[src/rtl/dcs_result_packer_if.sv]
// Result-bus bundle for dcs_result_packer: core-side word input
// plus the valid/ready beat output toward the system bus.
interface dcs_result_packer_if;
    logic        in_valid;
    logic [31:0] in_data;
    logic        out_valid;
    logic        out_ready;
    logic [31:0] out_data;
    logic        out_last;

    modport master (
        output in_valid, in_data, out_ready,
        input  out_valid, out_data, out_last
    );

    modport slave (
        input  in_valid, in_data, out_ready,
        output out_valid, out_data, out_last
    );
endinterface

[src/rtl/dcs_result_packer.sv]
// Captures an 8-word result burst, re-quantizes to 8 bits, finds argmax
// and emits three beats. Optional ROUND_EN: round-half-up before shift.
module dcs_result_packer #(
    parameter int N_WORDS = 8,
    parameter int SHIFT   = 8
) (
    input  logic              clk,
    input  logic              rst,
    dcs_result_packer_if.slave bus,
    output logic              busy,
    output logic              err
);
    typedef enum logic [1:0] {COLLECT, EMIT0, EMIT1, EMIT2} state_t;

    state_t               state, state_d;
    logic [2:0]           cnt;
    logic [7:0]           q [N_WORDS];
    logic [N_WORDS-1:0]   sat;
    logic [31:0]          max_w;
    logic [2:0]           arg;
    logic                 out_valid_r, out_last_r;
    logic [31:0]          out_data_r, out_data_d;
    logic [32:0]          in_sum, in_shift;
    logic [7:0]           in_q;
    logic                 in_sat;
    logic                 take, last_word, xfer;

    // Quantize the incoming word at 33 bits so the rounding add cannot wrap
    always_comb begin
        in_sum = {1'b0, bus.in_data};
`ifdef ROUND_EN
        in_sum = in_sum + (33'd1 << (SHIFT - 1));
`endif
        in_shift = in_sum >> SHIFT;
        in_sat   = |in_shift[32:8];
        in_q     = in_sat ? 8'hFF : in_shift[7:0];
    end

    assign take      = (state == COLLECT) && bus.in_valid;
    assign last_word = take && (cnt == 3'(N_WORDS - 1));
    assign xfer      = out_valid_r && bus.out_ready;

    // Next state and the beat to present once that state is entered
    always_comb begin
        state_d    = state;
        out_data_d = out_data_r;
        unique case (state)
            COLLECT: begin
                out_data_d = '0;
                if (last_word) begin
                    state_d    = EMIT0;
                    out_data_d = {q[3], q[2], q[1], q[0]};
                end
            end
            EMIT0: if (xfer) begin
                state_d    = EMIT1;
                out_data_d = {q[7], q[6], q[5], q[4]};
            end
            EMIT1: if (xfer) begin
                state_d    = EMIT2;
                out_data_d = {sat[7:0], 13'b0, arg, q[arg]};
            end
            EMIT2: if (xfer) begin
                state_d    = COLLECT;
                out_data_d = '0;
            end
            default: begin
                state_d    = COLLECT;
                out_data_d = '0;
            end
        endcase
    end

    // State register with registered beat outputs
    always_ff @(posedge clk) begin
        if (rst) begin
            state       <= COLLECT;
            out_valid_r <= 1'b0;
            out_last_r  <= 1'b0;
            out_data_r  <= '0;
        end else begin
            state       <= state_d;
            out_valid_r <= (state_d != COLLECT);
            out_last_r  <= (state_d == EMIT2);
            out_data_r  <= out_data_d;
        end
    end

    // Word capture, running argmax and sticky overrun flag
    always_ff @(posedge clk) begin
        if (rst) begin
            cnt   <= '0;
            sat   <= '0;
            max_w <= '0;
            arg   <= '0;
            err   <= 1'b0;
            for (int i = 0; i < N_WORDS; i++) q[i] <= '0;
        end else begin
            if (take) begin
                q[cnt]   <= in_q;
                sat[cnt] <= in_sat;
                if (cnt == 3'd0 || bus.in_data > max_w) begin
                    max_w <= bus.in_data;
                    arg   <= cnt;
                end
                cnt <= last_word ? 3'd0 : cnt + 3'd1;
            end
            if (bus.in_valid && state != COLLECT) err <= 1'b1;
        end
    end

    assign busy          = (state != COLLECT);
    assign bus.out_valid = out_valid_r;
    assign bus.out_last  = out_last_r;
    assign bus.out_data  = out_data_r;
endmodule
[src/flat_wrapper.sv]
// flat-port wrapper written by rule: the top's interface ports become plain ports
module dcs_result_packer_flat 
#(
    parameter int N_WORDS = 8,
    parameter int SHIFT   = 8
)
  (clk, rst, busy, err, bus_in_valid, bus_in_data, bus_out_ready, bus_out_valid, bus_out_data, bus_out_last);
  dcs_result_packer_if bus_i ();
  input  logic clk;
  input  logic rst;
  output logic busy;
  output logic err;
  input wire logic [$bits(bus_i.in_valid)-1:0] bus_in_valid;
  input wire logic [$bits(bus_i.in_data)-1:0] bus_in_data;
  input wire logic [$bits(bus_i.out_ready)-1:0] bus_out_ready;
  output wire logic [$bits(bus_i.out_valid)-1:0] bus_out_valid;
  output wire logic [$bits(bus_i.out_data)-1:0] bus_out_data;
  output wire logic [$bits(bus_i.out_last)-1:0] bus_out_last;
  assign bus_i.in_valid = bus_in_valid;
  assign bus_i.in_data = bus_in_data;
  assign bus_i.out_ready = bus_out_ready;
  assign bus_out_valid = bus_i.out_valid;
  assign bus_out_data = bus_i.out_data;
  assign bus_out_last = bus_i.out_last;
  dcs_result_packer #(.N_WORDS(N_WORDS), .SHIFT(SHIFT)) u_core (.clk(clk), .rst(rst), .bus(bus_i), .busy(busy), .err(err));
endmodule
[config.mk]
export PLATFORM = ihp-sg13g2
export DESIGN_NAME = dcs_result_packer_flat
export DESIGN_NICKNAME = d
export VERILOG_FILES = /design/src/rtl/dcs_result_packer_if.sv /design/src/rtl/dcs_result_packer.sv /design/src/flat_wrapper.sv
export SDC_FILE = /design/constraint.sdc
export NUM_CORES = 1
export LEC_CHECK = 0
export BUFFER_PORTS_ARGS = -buffer_cell sg13g2_buf_2
export CORE_MARGIN = 24
export CORE_UTILIZATION = 47
export CTS_CLUSTER_DIAMETER = 50
export DETAILED_ROUTE_END_ITERATION = 8
export PLACE_DENSITY = 0.67
export SYNTH_ARGS = -nofsm -noshare
export SYNTH_HDL_FRONTEND = slang
export SYNTH_SLANG_ARGS = --single-unit
[constraint.sdc]
create_clock -name clk -period 2.9 [get_ports clk]
set_input_delay 0.29 -clock clk [delete_from_list [all_inputs] [get_ports clk]]
set_output_delay 0.29 -clock clk [all_outputs]
set_load 0.01 [all_outputs]
==> results of run 1 <==
[state kept, by name, summed over array words and instances, names as in the netlist, named ones only]
| register | cells |
|---|---|
| u_core.max_w | 32 |
| u_core.state | 2 |
| u_core.bus.out_last | 1 |
| u_core.err | 1 |
| u_core.cnt | 3 |
| u_core.bus.out_valid | 1 |
| u_core.arg | 3 |
| u_core.sat | 8 |
| u_core.bus.out_data | 32 |
| u_core.q | 64 |
[worst max-delay path: stages, from the launching register on]
cell,delay [ns]
dfrbpq_1,0.20
xor2_1,0.12
nor4_2,0.23
nand4_1,0.22
nor4_2,0.19
nor3_1,0.08
a221oi_1,0.30
buf_1,0.25
buf_1,0.22
nand2b_1,0.13
a21oi_2,0.05
[worst max-delay path by stage]
stage	from	to	slack [ns]	cells after the start
floorplan	bus_in_data[28]	u_core.max_w[0]	1.22	10
global placement	bus_in_data[31]	u_core.max_w[9]	0.69	11
detailed placement	bus_in_data[31]	u_core.max_w[5]	0.60	11
CTS	u_core.max_w[31]	u_core.max_w[10]	0.75	10
global route	u_core.max_w[31]	u_core.max_w[5]	0.52	10
finish	u_core.max_w[31]	u_core.max_w[6]	0.78	10
[cell usage in the layout, fill, tap and decap left out, types with 17 or more instances in the layout]
master | synthesis | final
buf_1 | 39 | 68
buf_8 | 1 | 33
a21oi_2 | 30 | 30
xnor2_1 | 20 | 20
inv_1 | 51 | 61
a21oi_1 | 25 | 25
a221oi_1 | 59 | 59
xor2_1 | 17 | 17
buf_2 | 5 | 74
tiehi | 1 | 150
o21ai_1 | 69 | 69
dfrbpq_1 | 150 | 150
nand2b_1 | 53 | 53
nor2_1 | 72 | 72
nand2_1 | 86 | 86
nor3_1 | 22 | 22
nand2_2 | 31 | 31
[cell type report]
type | count | area (um^2) | area share [%]
Clock inverter | 10 | 54.4 | 0.307
Sequential cell | 150 | 7350 | 41.5
Multi-Input combinational cell | 568 | 6280 | 35.4
Inverter | 51 | 278 | 1.57
Clock buffer | 49 | 1500 | 8.49
Tie cell | 150 | 1090 | 6.15
Timing Repair Buffer | 142 | 1160 | 6.58
[routing by layer]
| layer | part of all wire, % | wire, um |
|---|---|---|
| Metal5 | 0 | 0 |
| Metal4 | 1.8 | 507 |
| Metal3 | 45 | 12900 |
| Metal2 | 54 | 15500 |
[kinds of logic after synthesis]
| logic type | Yosys count | share of synthesized area [%] |
|---|---|---|
| xor+xnor | 37 | 3.70 |
| other cells | 1 | 0.0499 |
| compound gates | 191 | 15.4 |
| buf+inv | 102 | 6.20 |
| mux | 27 | 5.57 |
| simple gates | 313 | 18.6 |
| flops | 150 | 50.6 |
[synthesized netlist by cell type (all sizes together)]
| cell | n | area share [%] |
|---|---|---|
| a21oi | 55 | 4.6 |
| a221oi | 59 | 5.9 |
| a22oi | 8 | 0.60 |
| and2 | 2 | 0.12 |
| buf | 51 | 4.3 |
| dfrbpq | 150 | 51 |
| inv | 51 | 1.9 |
| mux2 | 11 | 1.4 |
| mux4 | 16 | 4.2 |
| nand2 | 117 | 6.6 |
| nand2b | 53 | 3.3 |
| nand3 | 7 | 0.44 |
| nand3b | 1 | 0.087 |
| nand4 | 7 | 0.52 |
| nor2 | 72 | 3.6 |
| nor2b | 16 | 1.0 |
| nor3 | 22 | 1.4 |
| nor4 | 9 | 0.97 |
| o21ai | 69 | 4.3 |
| or2 | 4 | 0.25 |
| or3 | 2 | 0.17 |
| or4 | 1 | 0.10 |
| tiehi | 1 | 0.050 |
| xnor2 | 20 | 2.0 |
| xor2 | 17 | 1.7 |
[per-stage QoR]
stage          setup WS (ns)  hold WS, ns  instance area (um^2)
5_1_grt                0.520       0.0950                 17700
3_3_place_gp           0.687        0.275                 16200
6_report               0.780        0.106                 17700
3_5_place_dp           0.601        0.280                 16200
2_1_floorplan           1.22        0.272                 15600
4_1_cts                0.748       0.0952                 17700
[power breakdown]
part	switching (W)	internal (W)
logic	0.000195	0.000157
registers	0.0000499	0.00290
clock network	0.000725	0.00164
total	0.000970	0.00471
==> metrics list, run 1 <==
- For this run, the number of Yosys warnings is 1.
* Die boundary width: 224 um
- At the later pin of the worst-skew pair, clock insertion delay measures 0.37 ns.
- Cells after DPL: 1,061
- Total count of hold-check failures in the final report: 0
- GR Layer Usage Metal3: 12.7%
- The die covers 0.0501 mm^2.
* Number of global-route vias before repair: 6,651
- In this run the worst path has a maximum fanout of 8.
* Number of cell instances on the worst register-to-register path: 10
* Number of DRC violations after detailed-routing iteration 0: 315
- The worst setup path is launched from a flop.
- Total via count after detailed routing: 6,374
* GRT Residual Overflow: 0
* Skew final: 0.00544 ns
- Clock-pin slew was measured on the worst setup and hold paths at 0.03 ns.
- Class of the worst hold path: primary input to flop
- Setup violations remaining at the end of the flow were counted as 0.
* Reported leakage power: 853 nW
- Sequential share of the synthesized area: 50.6%
- The setup path with the least slack is of type flop to flop.
- From synthesis to final layout, the design area changed by 21.9%.
- Largest buffer count on any clock path: 3
* Routed Wire Length: 28,900 um
- In this run the cell area of the synthesized design comes to 0.0145 mm^2.
- The final count of pins violating max slew was 0.
* Count of inserted antenna diode cells: 0
- Summing internal, switching and leakage power gives 0.00568 W.
- The finished layout holds 1,120 standard cells, fillers aside.
- After clock tree synthesis, the setup repair step added 0 buffers.
* CTS H-tree lvls: 5
- Setup repair after global routing left no endpoint under its margin.
* Total clock sinks: 150
- For the final routed database, the setup TNS stands at 0 ns.
* Pins over their fanout limit: 1
- In this run the remaining antenna-violating nets after routing total 0.
- The worst register-to-register path ends at u_core.max_w[6].
* Post-CTS Hold Buffers: 0
- Synthesis handed over a netlist of 821 instances.
- Per-cell via count in the routed design: 5.69
- From bottom edge to top edge, the die measures 224 um.
* Hold-critical path depth: 2
- Post-route DRC: 0
- Mean cell area of the mapped netlist: 17.7 um^2
- Root Buffer: buf_8
* Areal power density over the cells: 320 mW/mm^2
* Drt first pass iters: 4
* Max Clock Freq: 472 MHz
- Slew at the pin with the worst max-slew slack: 0.591 ns
* Beginning of the worst hold path: rst
- Run status: finished, violations left
* Layout fillers: 1,611
* Final worst-path cycle share: 73.1%
- Shortest clock period the worst path allows after layout: 2.12 ns
- The path with the worst hold slack has its endpoint at u_core.cnt[2].
- The final reports fail on fanout limit.
- The HPWL after detailed placement is 22,300 um.
- # Max-Cap Violations: 0
- Once layout is complete, the utilization of the core stands at 59.3%.
* Global-route wire length before repair: 45,300 um
* Arrival time reported for the critical path endpoint: 2.36 ns
- The flow inserted 0 tap cells.
- Layout cell share with drive strength beyond 1: 16.8%
- Weighted congestion reported at the end of routability-driven placement: 0.514
- Dividing the detail-routed wire length by the instance count gives 25.8 um.
* Kind of capture point of the worst setup path: flop
* Most heavily used metal layer in global routing: Metal2
- Across all register-to-register paths, the minimum setup slack is 0.78 ns.
- Number of flip-flops and latches in the synthesized netlist: 150
* Clock buffers created by TritonCTS: 49
- The initial antenna violation count was 0.
- Number of input and output port buffers inserted: 71
- TritonCTS built the clock tree.
- The worst pin sits at a relative slew slack of 76.4%.
- Maximum vdd drop: 6.14 mV
- In the global route stage, Metal4 resource usage came out at 0%.
- Cell variety after synth: 31
- Pin placement for this block handled 72 I/O pins.
- Once the floorplan was initialized, standard cells occupied 48.6% of the core.
- Maximum number of pins on one net before global-route repair: 17
- The net count of the finished layout is 1,148.
- Reg2reg start: u_core.max_w[31]
* Critical Path RT: 3.14 ns
- For this run, the total global-route usage over all layers was measured as 7.76%.
- Post-cts sizing count: 0
- Number of placement rows: 45
* Grt Metal2 use: 18.9%
* Core area: 0.0299 mm^2
(Power assumes the default switching activity.)
==> run 2: changes to the inputs <==
clock period = 2.16 ns   (was 2.9 ns; I/O delays follow)
==> run 2 against run 1 <==
Net effect: the run still ends with fanout limit unresolved; flip-flop and latch count did not move; setup slack got worse by 0.56 ns; count of clock-buffer cells in the layout did not move; cell count rose by 0.98%.
==> metrics list, run 2 (synthesis gave the netlist of run 1 again) <==
- Kind of capture point of the worst setup path: flop (unchanged)
- The CTS clock-pin slew for the worst setup and hold paths is 0.03 ns (about the same).
- Clock latency on the worst-skew pair: 0.37 ns (about the same)
- Counting stages on the worst path, the most repeated cell is nor4_2.
* Area added between synthesis and finish: 22.5% (was 21.9%)
* Run status: finished, violations left (unchanged)
- The number of global-route vias before repair came to 6,610 (was 6,651).
- The total of max-cap violations came to 0 (unchanged).
- The combinational power share was 6.2% (about the same).
- Arrival time reported for the critical path endpoint: 2.17 ns (was 2.36 ns)
* GRT Residual Overflow: 0 (unchanged)
- Number of placement rows: 45 (unchanged)
* Kind of launch point of the worst setup path: flop (unchanged)
- Root Buffer: buf_8 (unchanged)
- The instance count along the most critical hold path is 3 (was 2).
* Biggest fanout along the worst timing path: 8 (unchanged)
- Top library cells by usage in the layout, fill and taps aside: 150 x dfrbpq_1, 150 x tiehi, 86 x nand2_1 (unchanged).
* Tapcell count: 0 (unchanged)
* Final #Nets: 1,159 (was 1,148)
* Unrepaired setup endpoints after global routing: no (unchanged)
- The number of max-fanout violations in the final report was 1 (unchanged).
- The initial core utilization came to 48.6% (unchanged).
- Number of input and output port buffers inserted: 71 (unchanged)
* Class of the most critical setup path: flop to flop (unchanged)
- Violations in the final reports: fanout limit (unchanged)
- Maximum vdd drop: 4.71 mV (was 6.14 mV)
- Final worst-path cycle share: 89.6% (was 73.1%)
- Global-route wire length before repair: 44,800 um (was 45,300 um)
* Relative contribution of the clock network to total power: 41.8% (about the same)
- The final setup TNS was 0 ns (unchanged).
* Max Clock Freq: 516 MHz (was 472 MHz)
- Maximum number of pins on one net before global-route repair: 17 (unchanged)
* Combined global-route utilization of all metal layers: 7.67% (was 7.76%)
* Reg2reg start: u_core.max_w[31] (unchanged)
- Layout cell share with drive strength beyond 1: 17.2% (was 16.8%)
- The total vias in the final route was 6,436 (was 6,374).
- Worst hold slack: 0.0570 ns (was 0.106 ns)
- The via count normalized by instance count came to 5.69 (about the same).
* Areal power density over the cells: 428 mW/mm^2 (was 320 mW/mm^2)
* Shortest clock period the worst path allows after layout: 1.94 ns (was 2.12 ns)
* Flip-flop count of the largest register after layout: 64 (unchanged)
* Die height: 224 um (unchanged)
* Post-CTS Hold Buffers: 0 (unchanged)
- Critical path, cell by cell: xor2_1 -> nor4_2 -> nand4_1 -> nor4_2 -> nor3_1 -> a221oi_1 -> buf_2 -> buf_1 -> nand2b_1 -> a21oi_2 (was xor2_1 -> nor4_2 -> nand4_1 -> nor4_2 -> nor3_1 -> a221oi_1 -> buf_1 -> buf_1 -> nand2b_1 -> a21oi_2)
- Per-cell routed wire length: 25.5 um (was 25.8 um)
* Count of inserted antenna diode cells: 0 (unchanged)
- Critical Path RT: 2.40 ns (was 3.14 ns)
- The type of the most critical hold path is primary input to flop (unchanged).
- Count of pins over their slew limit: 0 (unchanged)
* Net switching power: 0.00130 W (was 0.000970 W)
- Die boundary width: 224 um (unchanged)
- Antenna-violating nets left: 0 (unchanged)
- The number of remaining DRC errors is 0 (unchanged).
- The count of final hold-check violations was 0 (unchanged).
- Clock buffers created by TritonCTS: 49 (unchanged)
- Skew final: 0.00971 ns (was 0.00544 ns)
- Seq pwr share: 52.0% (about the same)
- The deepest level of the CTS H-tree is 5 (unchanged).
- The total die area came to 0.0501 mm^2 (unchanged).
* Cell family with the largest share of critical-path delay: simple AND/OR/NAND/NOR gates (unchanged)
- The top register by number of flip-flops is u_core.q (unchanged).
- The number of violations reported at the end of detailed-routing iteration 0 came to 414 (was 315).
* CP peak stage delay: 0.24 ns (was 0.30 ns)
- The origin of the worst min-delay path was bus_in_valid (was rst).
- The buffers plus inverters on the worst setup path came to 2 (unchanged).
- Drt first pass iters: 4 (unchanged)
* R2r setup slk: 0.22 ns (was 0.78 ns)
- Clock tree from TritonCTS: done (unchanged)
- The number of failing setup endpoints in the final timing report was 0 (unchanged).
- Reported leakage power: 849 nW (was 853 nW)
* Weighted congestion reported at the end of routability-driven placement: 0.513 (was 0.514)
- Hold Path End: u_core.err (was u_core.cnt[2])
* Routed Wire Length: 28,800 um (was 28,900 um)
- Int Pwr: 0.00632 W (was 0.00471 W)
- The number of I/O pins was 72 (unchanged).
- The worst-case clock buffer depth came to 3 (unchanged).
- The switching power share of the total was 17.1% (about the same).
* Antenna violations before repair: 0 (unchanged)
* Slew at the pin with the worst max-slew slack: 0.454 ns (was 0.591 ns)
- The length in cells of the worst reg-to-reg path came to 10 (unchanged).
* Standard cell with the maximum stage delay on the critical path: nor4_2 (was a221oi_1)
- Total clock sinks: 150 (unchanged)
- Relative slew slack: 81.9% (was 76.4%)
* Core area: 0.0299 mm^2 (unchanged)
- The placed wire-length estimate was 22,400 um (was 22,300 um).
- Worst r2r dst: u_core.max_w[8] (was u_core.max_w[6])
* Layout fillers: 1,610 (was 1,611)
==> run 2: cell types whose count changed in the layout (fill, tap and decap cells not counted), sizes merged <==
cell and delta:
buf +11
==> run 2: per-layer routing <==
metal	up-vias	GRT usage, %	wire (um)
Metal1	3461	-	-
Metal4	2	0.138	608
Metal3	112	12.3	12900
Metal5	-	0	24
Metal2	2861	18.9	15300
==> run 2: repair_timing <==
action	4_1_cts	5_1_grt
resized for setup	0	1
setup endpoints to repair	0	1
setup buffers	0	1
endpoints found under the hold margin	0	0
==> run 2: metrics by stage <==
stage	std cells	setup WS [ns]	instance area [um^2]	power [W]	utilization, %
final	1131	0.224	17800	0.00762	59.6
after global routing	1131	0.0227	17800	0.00784	59.6
after CTS	1130	0.182	17800	0.00765	59.6
after detailed placement	1071	0.0955	16200	0.00446	54.4
after global placement	1071	0.133	16200	0.00445	54.4
after floorplan	970	0.555	15600	0.00440	-
==> run 2: tightest hold or removal path, cell delays in order <==
cell     delay, ns
buf_2         0.07
a21oi_1       0.07
nor2_1        0.03
==> run 2: worst max-delay path by stage <==
stage	startpoint	end	slack (ns)	depth (start not counted)
floorplan	bus_in_data[28]	u_core.max_w[0]	0.55	10
global placement	bus_in_data[31]	u_core.max_w[6]	0.13	11
detailed placement	bus_in_data[31]	u_core.max_w[5]	0.1	11
CTS	u_core.max_w[28]	u_core.max_w[5]	0.18	10
global route	u_core.max_w[31]	u_core.max_w[8]	0.02	10
finish	u_core.max_w[31]	u_core.max_w[8]	0.22	10
==> run 2: power groups by stage <==
stage | Sequential, W | Combinational [W] | Clock [W]
floorplan | 0.00397 | 0.000427 | 0
global placement | 0.00400 | 0.000458 | 0
detailed placement | 0.00400 | 0.000467 | 0
CTS | 0.00397 | 0.000469 | 0.00321
global route | 0.00398 | 0.000525 | 0.00334
finish | 0.00397 | 0.000474 | 0.00318
==> run 2: final cells by class <==
class | instances | area [um^2] | share of cell area (%)
Multi-Input combinational cell | 568 | 6280 | 35.2
Tie cell | 150 | 1090 | 6.11
Clock buffer | 49 | 1500 | 8.45
Inverter | 51 | 278 | 1.56
Clock inverter | 10 | 54.4 | 0.306
Sequential cell | 150 | 7350 | 41.3
Timing Repair Buffer | 153 | 1260 | 7.08
==> run 3: changes to the inputs <==
ABC_AREA = 1   (was not set)
==> run 3 against run 2 <==
Net effect: the run still ends with fanout limit unresolved; setup slack better by 0.23 ns; flip-flop and latch count did not move; sequential power about the same; utilization decreased by 0.63 points; critical endpoint is now u_core.max_w[1]; via count increased by 18%; global-route usage increased by 0.63 points; clock skew up 0.0038 ns; combinational power up 21%; register-to-register slack better by 0.23 ns; hold slack worse by 0.029 ns.
==> metrics list, run 3 <==
* Mux cell area share after synthesis: 0% (was 5.57%)
- Run status: finished, violations left (unchanged)
- The number of violations reported at the end of detailed-routing iteration 0 came to 370 (was 414).
* Layout fillers: 1,775 (was 1,610)
- The number of failing setup endpoints in the final timing report is 0 (unchanged).
- The worst slew slack as a fraction of its limit was 82.2% (was 81.9%).
- Number of post-CTS setup repair buffers: 0 (unchanged)
- Weighted congestion reported at the end of routability-driven placement: 0.495 (was 0.513)
- Clock tree from TritonCTS: done (unchanged)
* Total via count after detailed routing: 7,575 (was 6,436)
- Class of the worst hold path: primary input to flop (unchanged)
- The total iterations of the first detailed-routing run was 6 (was 4).
- The highest clock rate is 586 MHz (was 516 MHz).
- The areal power density over the cells came to 422 mW/mm^2 (was 428 mW/mm^2).
- # Max-Cap Violations: 0 (unchanged)
- The critical path required time is 2.41 ns (was 2.40 ns).
- Top cells by area, synth: dfrbpq_1 49%, nand2_1 11%, o21ai_1 9.0% (was dfrbpq_1 51%, a221oi_1 5.9%, o21ai_1 4.3%)
- Pins over their fanout limit: 1 (unchanged)
- The flip-flop count of the largest register after layout was 64 (unchanged).
* Beginning of the worst hold path: bus_in_data[4] (was bus_in_valid)
- Area added between synthesis and finish: 21.8% (was 22.5%)
- The largest family of logic cells by synthesized area was simple AND/OR/NAND/NOR gates (unchanged).
* Maximum number of pins on one net before global-route repair: 17 (unchanged)
* Total clock sinks: 150 (unchanged)
* Tapcell count: 0 (unchanged)
- The top register by number of flip-flops was u_core.q (unchanged).
- Placed wire-length estimate after detailed placement: 24,300 um (was 22,400 um)
- Unrepaired setup endpoints after global routing: no (unchanged).
- Combined global-route utilization of all metal layers: 8.31% (was 7.67%)
- Leaving out fill and tap cells, the most frequent cell in the layout is nand2_1.
* Post-cts sizing count: 0 (unchanged)
* Dominant register cell in the synthesized netlist: dfrbpq_1 (unchanged)
- The total die area is 0.0515 mm^2 (was 0.0501 mm^2).
* Class of the most critical setup path: flop to flop (unchanged)
- Mean cell area of the mapped netlist: 14.1 um^2 (was 17.7 um^2)
- The final count of pins violating max slew came to 0 (unchanged).
* Antenna-violating nets left: 0 (unchanged)
* Die height: 227 um (was 224 um)
* XOR/XNOR Fraction of Synth Area: 0.193% (was 3.70%)
* Die boundary width: 227 um (was 224 um)
- Reg2reg start: u_core.state[1] (was u_core.max_w[31])
- Post-synthesis simple-gate area fraction: 24.2% (was 18.6%)
- Final worst-path cycle share: 79.0% (was 89.6%)
- The critical path startpoint category is a flop (unchanged).
* Count of yosys warnings during synthesis: 1 (unchanged)
- Portion of synthesized cell area occupied by the leading cell type: 48.8% (was 50.6%)
* Count of mapped cells out of synthesis: 1,071 (was 821)
- Kind of capture point of the worst setup path: flop (unchanged)
* Total negative slack: 0 ns (unchanged)
- Clock buffers created by TritonCTS: 49 (unchanged)
* Antenna violations before repair: 0 (unchanged)
* Largest buffer count on any clock path: 3 (unchanged)
- The number of I/O pins came to 72 (unchanged).
- The clock period minus final worst setup slack came to 1.71 ns (was 1.94 ns).
- Cell variety after synth: 29 (was 31)
- Post-CTS Hold Buffers: 0 (unchanged)
* Layout cell share with drive strength beyond 1: 15.1% (was 17.2%)
* Clock latency on the worst-skew pair: 0.38 ns (was 0.37 ns)
- Hold-critical path depth: 3 (unchanged)
* Violations in the final reports: fanout limit (unchanged)
- Global-route wire length before repair: 49,400 um (was 44,800 um)
- Fin util: 59.0% (was 59.6%)
- The length in cells of the worst reg-to-reg path came to 10 (unchanged).
- The worst IR drop on VDD is 17.1 mV (was 4.71 mV).
* Cell Area, Synth: 0.0151 mm^2 (was 0.0145 mm^2)
- The via count normalized by instance count is 5.52 (was 5.69).
* Arrival time reported for the critical path endpoint: 1.96 ns (was 2.17 ns)
* Core area: 0.0311 mm^2 (was 0.0299 mm^2)
* Routed Wire Length: 31,600 um (was 28,800 um)
* Slew at the pin with the worst max-slew slack: 0.446 ns (was 0.454 ns)
- The number of remaining DRC errors came to 0 (unchanged).
* Biggest fanout along the worst timing path: 8 (unchanged)
- The initial core utilization was 48.4% (was 48.6%).
- The deepest level of the CTS H-tree was 5 (unchanged).
* Dominant cell type by area after synthesis: dfrbpq_1 (unchanged)
* Reported leakage power: 880 nW (was 849 nW)
- The total of flip-flops plus latches after synthesis came to 150 (unchanged).
- Worst-path clk slew: 0.03 ns (about the same)
* Number of placement rows: 46 (was 45)
* Final #Nets: 1,401 (was 1,159)
- Most numerous cell types in the synthesized netlist: 229 x nand2_1, 150 x dfrbpq_1, 149 x o21ai_1, 133 x inv_1, 99 x a21oi_1 (was 150 x dfrbpq_1, 86 x nand2_1, 72 x nor2_1, 69 x o21ai_1, 59 x a221oi_1).
- The number of antenna cells inserted was 0 (unchanged).
- Per-cell routed wire length: 23.0 um (was 25.5 um)
- The number of global-route vias before repair is 7,730 (was 6,610).
* Root Buffer: buf_8 (unchanged)
- The overflow left after global routing is 0 (unchanged).
- Sequential share of the synthesized area: 48.8% (was 50.6%)
- Top library cells by usage in the layout, fill and taps aside: 229 x nand2_1, 150 x dfrbpq_1, 150 x tiehi (was 150 x dfrbpq_1, 150 x tiehi, 86 x nand2_1)
* Number of input and output port buffers inserted: 71 (unchanged)
- Skew final: 0.0135 ns (was 0.00971 ns)
- Most common cell in the synthesized netlist: nand2_1 (was dfrbpq_1)
- Total count of hold-check failures in the final report: 0 (unchanged)
* Launch point of the worst path: u_core.state[1] (was u_core.max_w[31])
- The compound-cell area share of the yosys netlist is 16.9% (was 15.4%).
[run 3: cell count changes after synthesis, moves of 29 or more]
cell,change
nand2_1,+143
a21oi_2,-29
nor2_1,-30
nand2b_1,-52
a21oi_1,+74
a221oi_1,-44
inv_1,+82
nand3_1,+60
o21ai_1,+80
[run 3: final cells by class]
class / count / area (um^2) / area share, %
Sequential cell: 150 / 7350 / 40.0
Multi-Input combinational cell: 706 / 6220 / 33.9
Clock buffer: 49 / 1500 / 8.19
Timing Repair Buffer: 152 / 1240 / 6.75
Tie cell: 150 / 1090 / 5.93
Inverter: 156 / 905 / 4.93
Clock inverter: 10 / 54.4 / 0.297
[run 3: cells by family after synthesis]
logic type,after synthesis
compound gates,270
xor+xnor,2
buf+inv,214
flops,150
other cells,1
simple gates,434
[run 3: stage by stage]
| stage | worst slack [ns] | cells | hold slack, ns | power (W) | instance area, um^2 |
|---|---|---|---|---|---|
| finish | 0.454 | 1373 | 0.0275 | 0.00775 | 18400 |
| floorplan | 0.884 | 1220 | 0.274 | 0.00446 | 16100 |
| global route | 0.280 | 1373 | 0.00978 | 0.00799 | 18400 |
| CTS | 0.472 | 1373 | 0.00744 | 0.00776 | 18400 |
| global placement | 0.470 | 1314 | 0.271 | 0.00456 | 16800 |
| detailed placement | 0.414 | 1314 | 0.285 | 0.00457 | 16800 |
[run 3: final timing paths]
path / end / slack [ns]
max: u_core.max_w[1] / 0.45
min reg2reg: u_core.bus.out_data[11] / 0.29
max reg2reg: u_core.max_w[1] / 0.45
min: u_core.max_w[4] / 0.03
[run 3: where the power goes]
part	internal [W]	switching [W]
clock network	0.00221	0.000993
registers	0.00392	0.0000496
logic	0.000218	0.000355
total	0.00635	0.00140
[run 3: metal layers]
layer	wire length (um)	global-route usage [%]	vias to the layer above
Metal1	-	-	4028
Metal2	15600	19.2	3352
Metal3	14700	14.2	191
Metal4	1310	0.383	4
Metal5	59	0	-
[run 3: worst max-delay path, cell delays in order, from the launching register on]
cell and delay (ns):
dfrbpq_1 0.20, nor2_2 0.09, nand2_2 0.10, inv_1 0.14, nand4_1 0.31, buf_1 0.20, buf_1 0.16, buf_1 0.18
nand3_1 0.08, nand2_1 0.07, nor2b_2 0.05
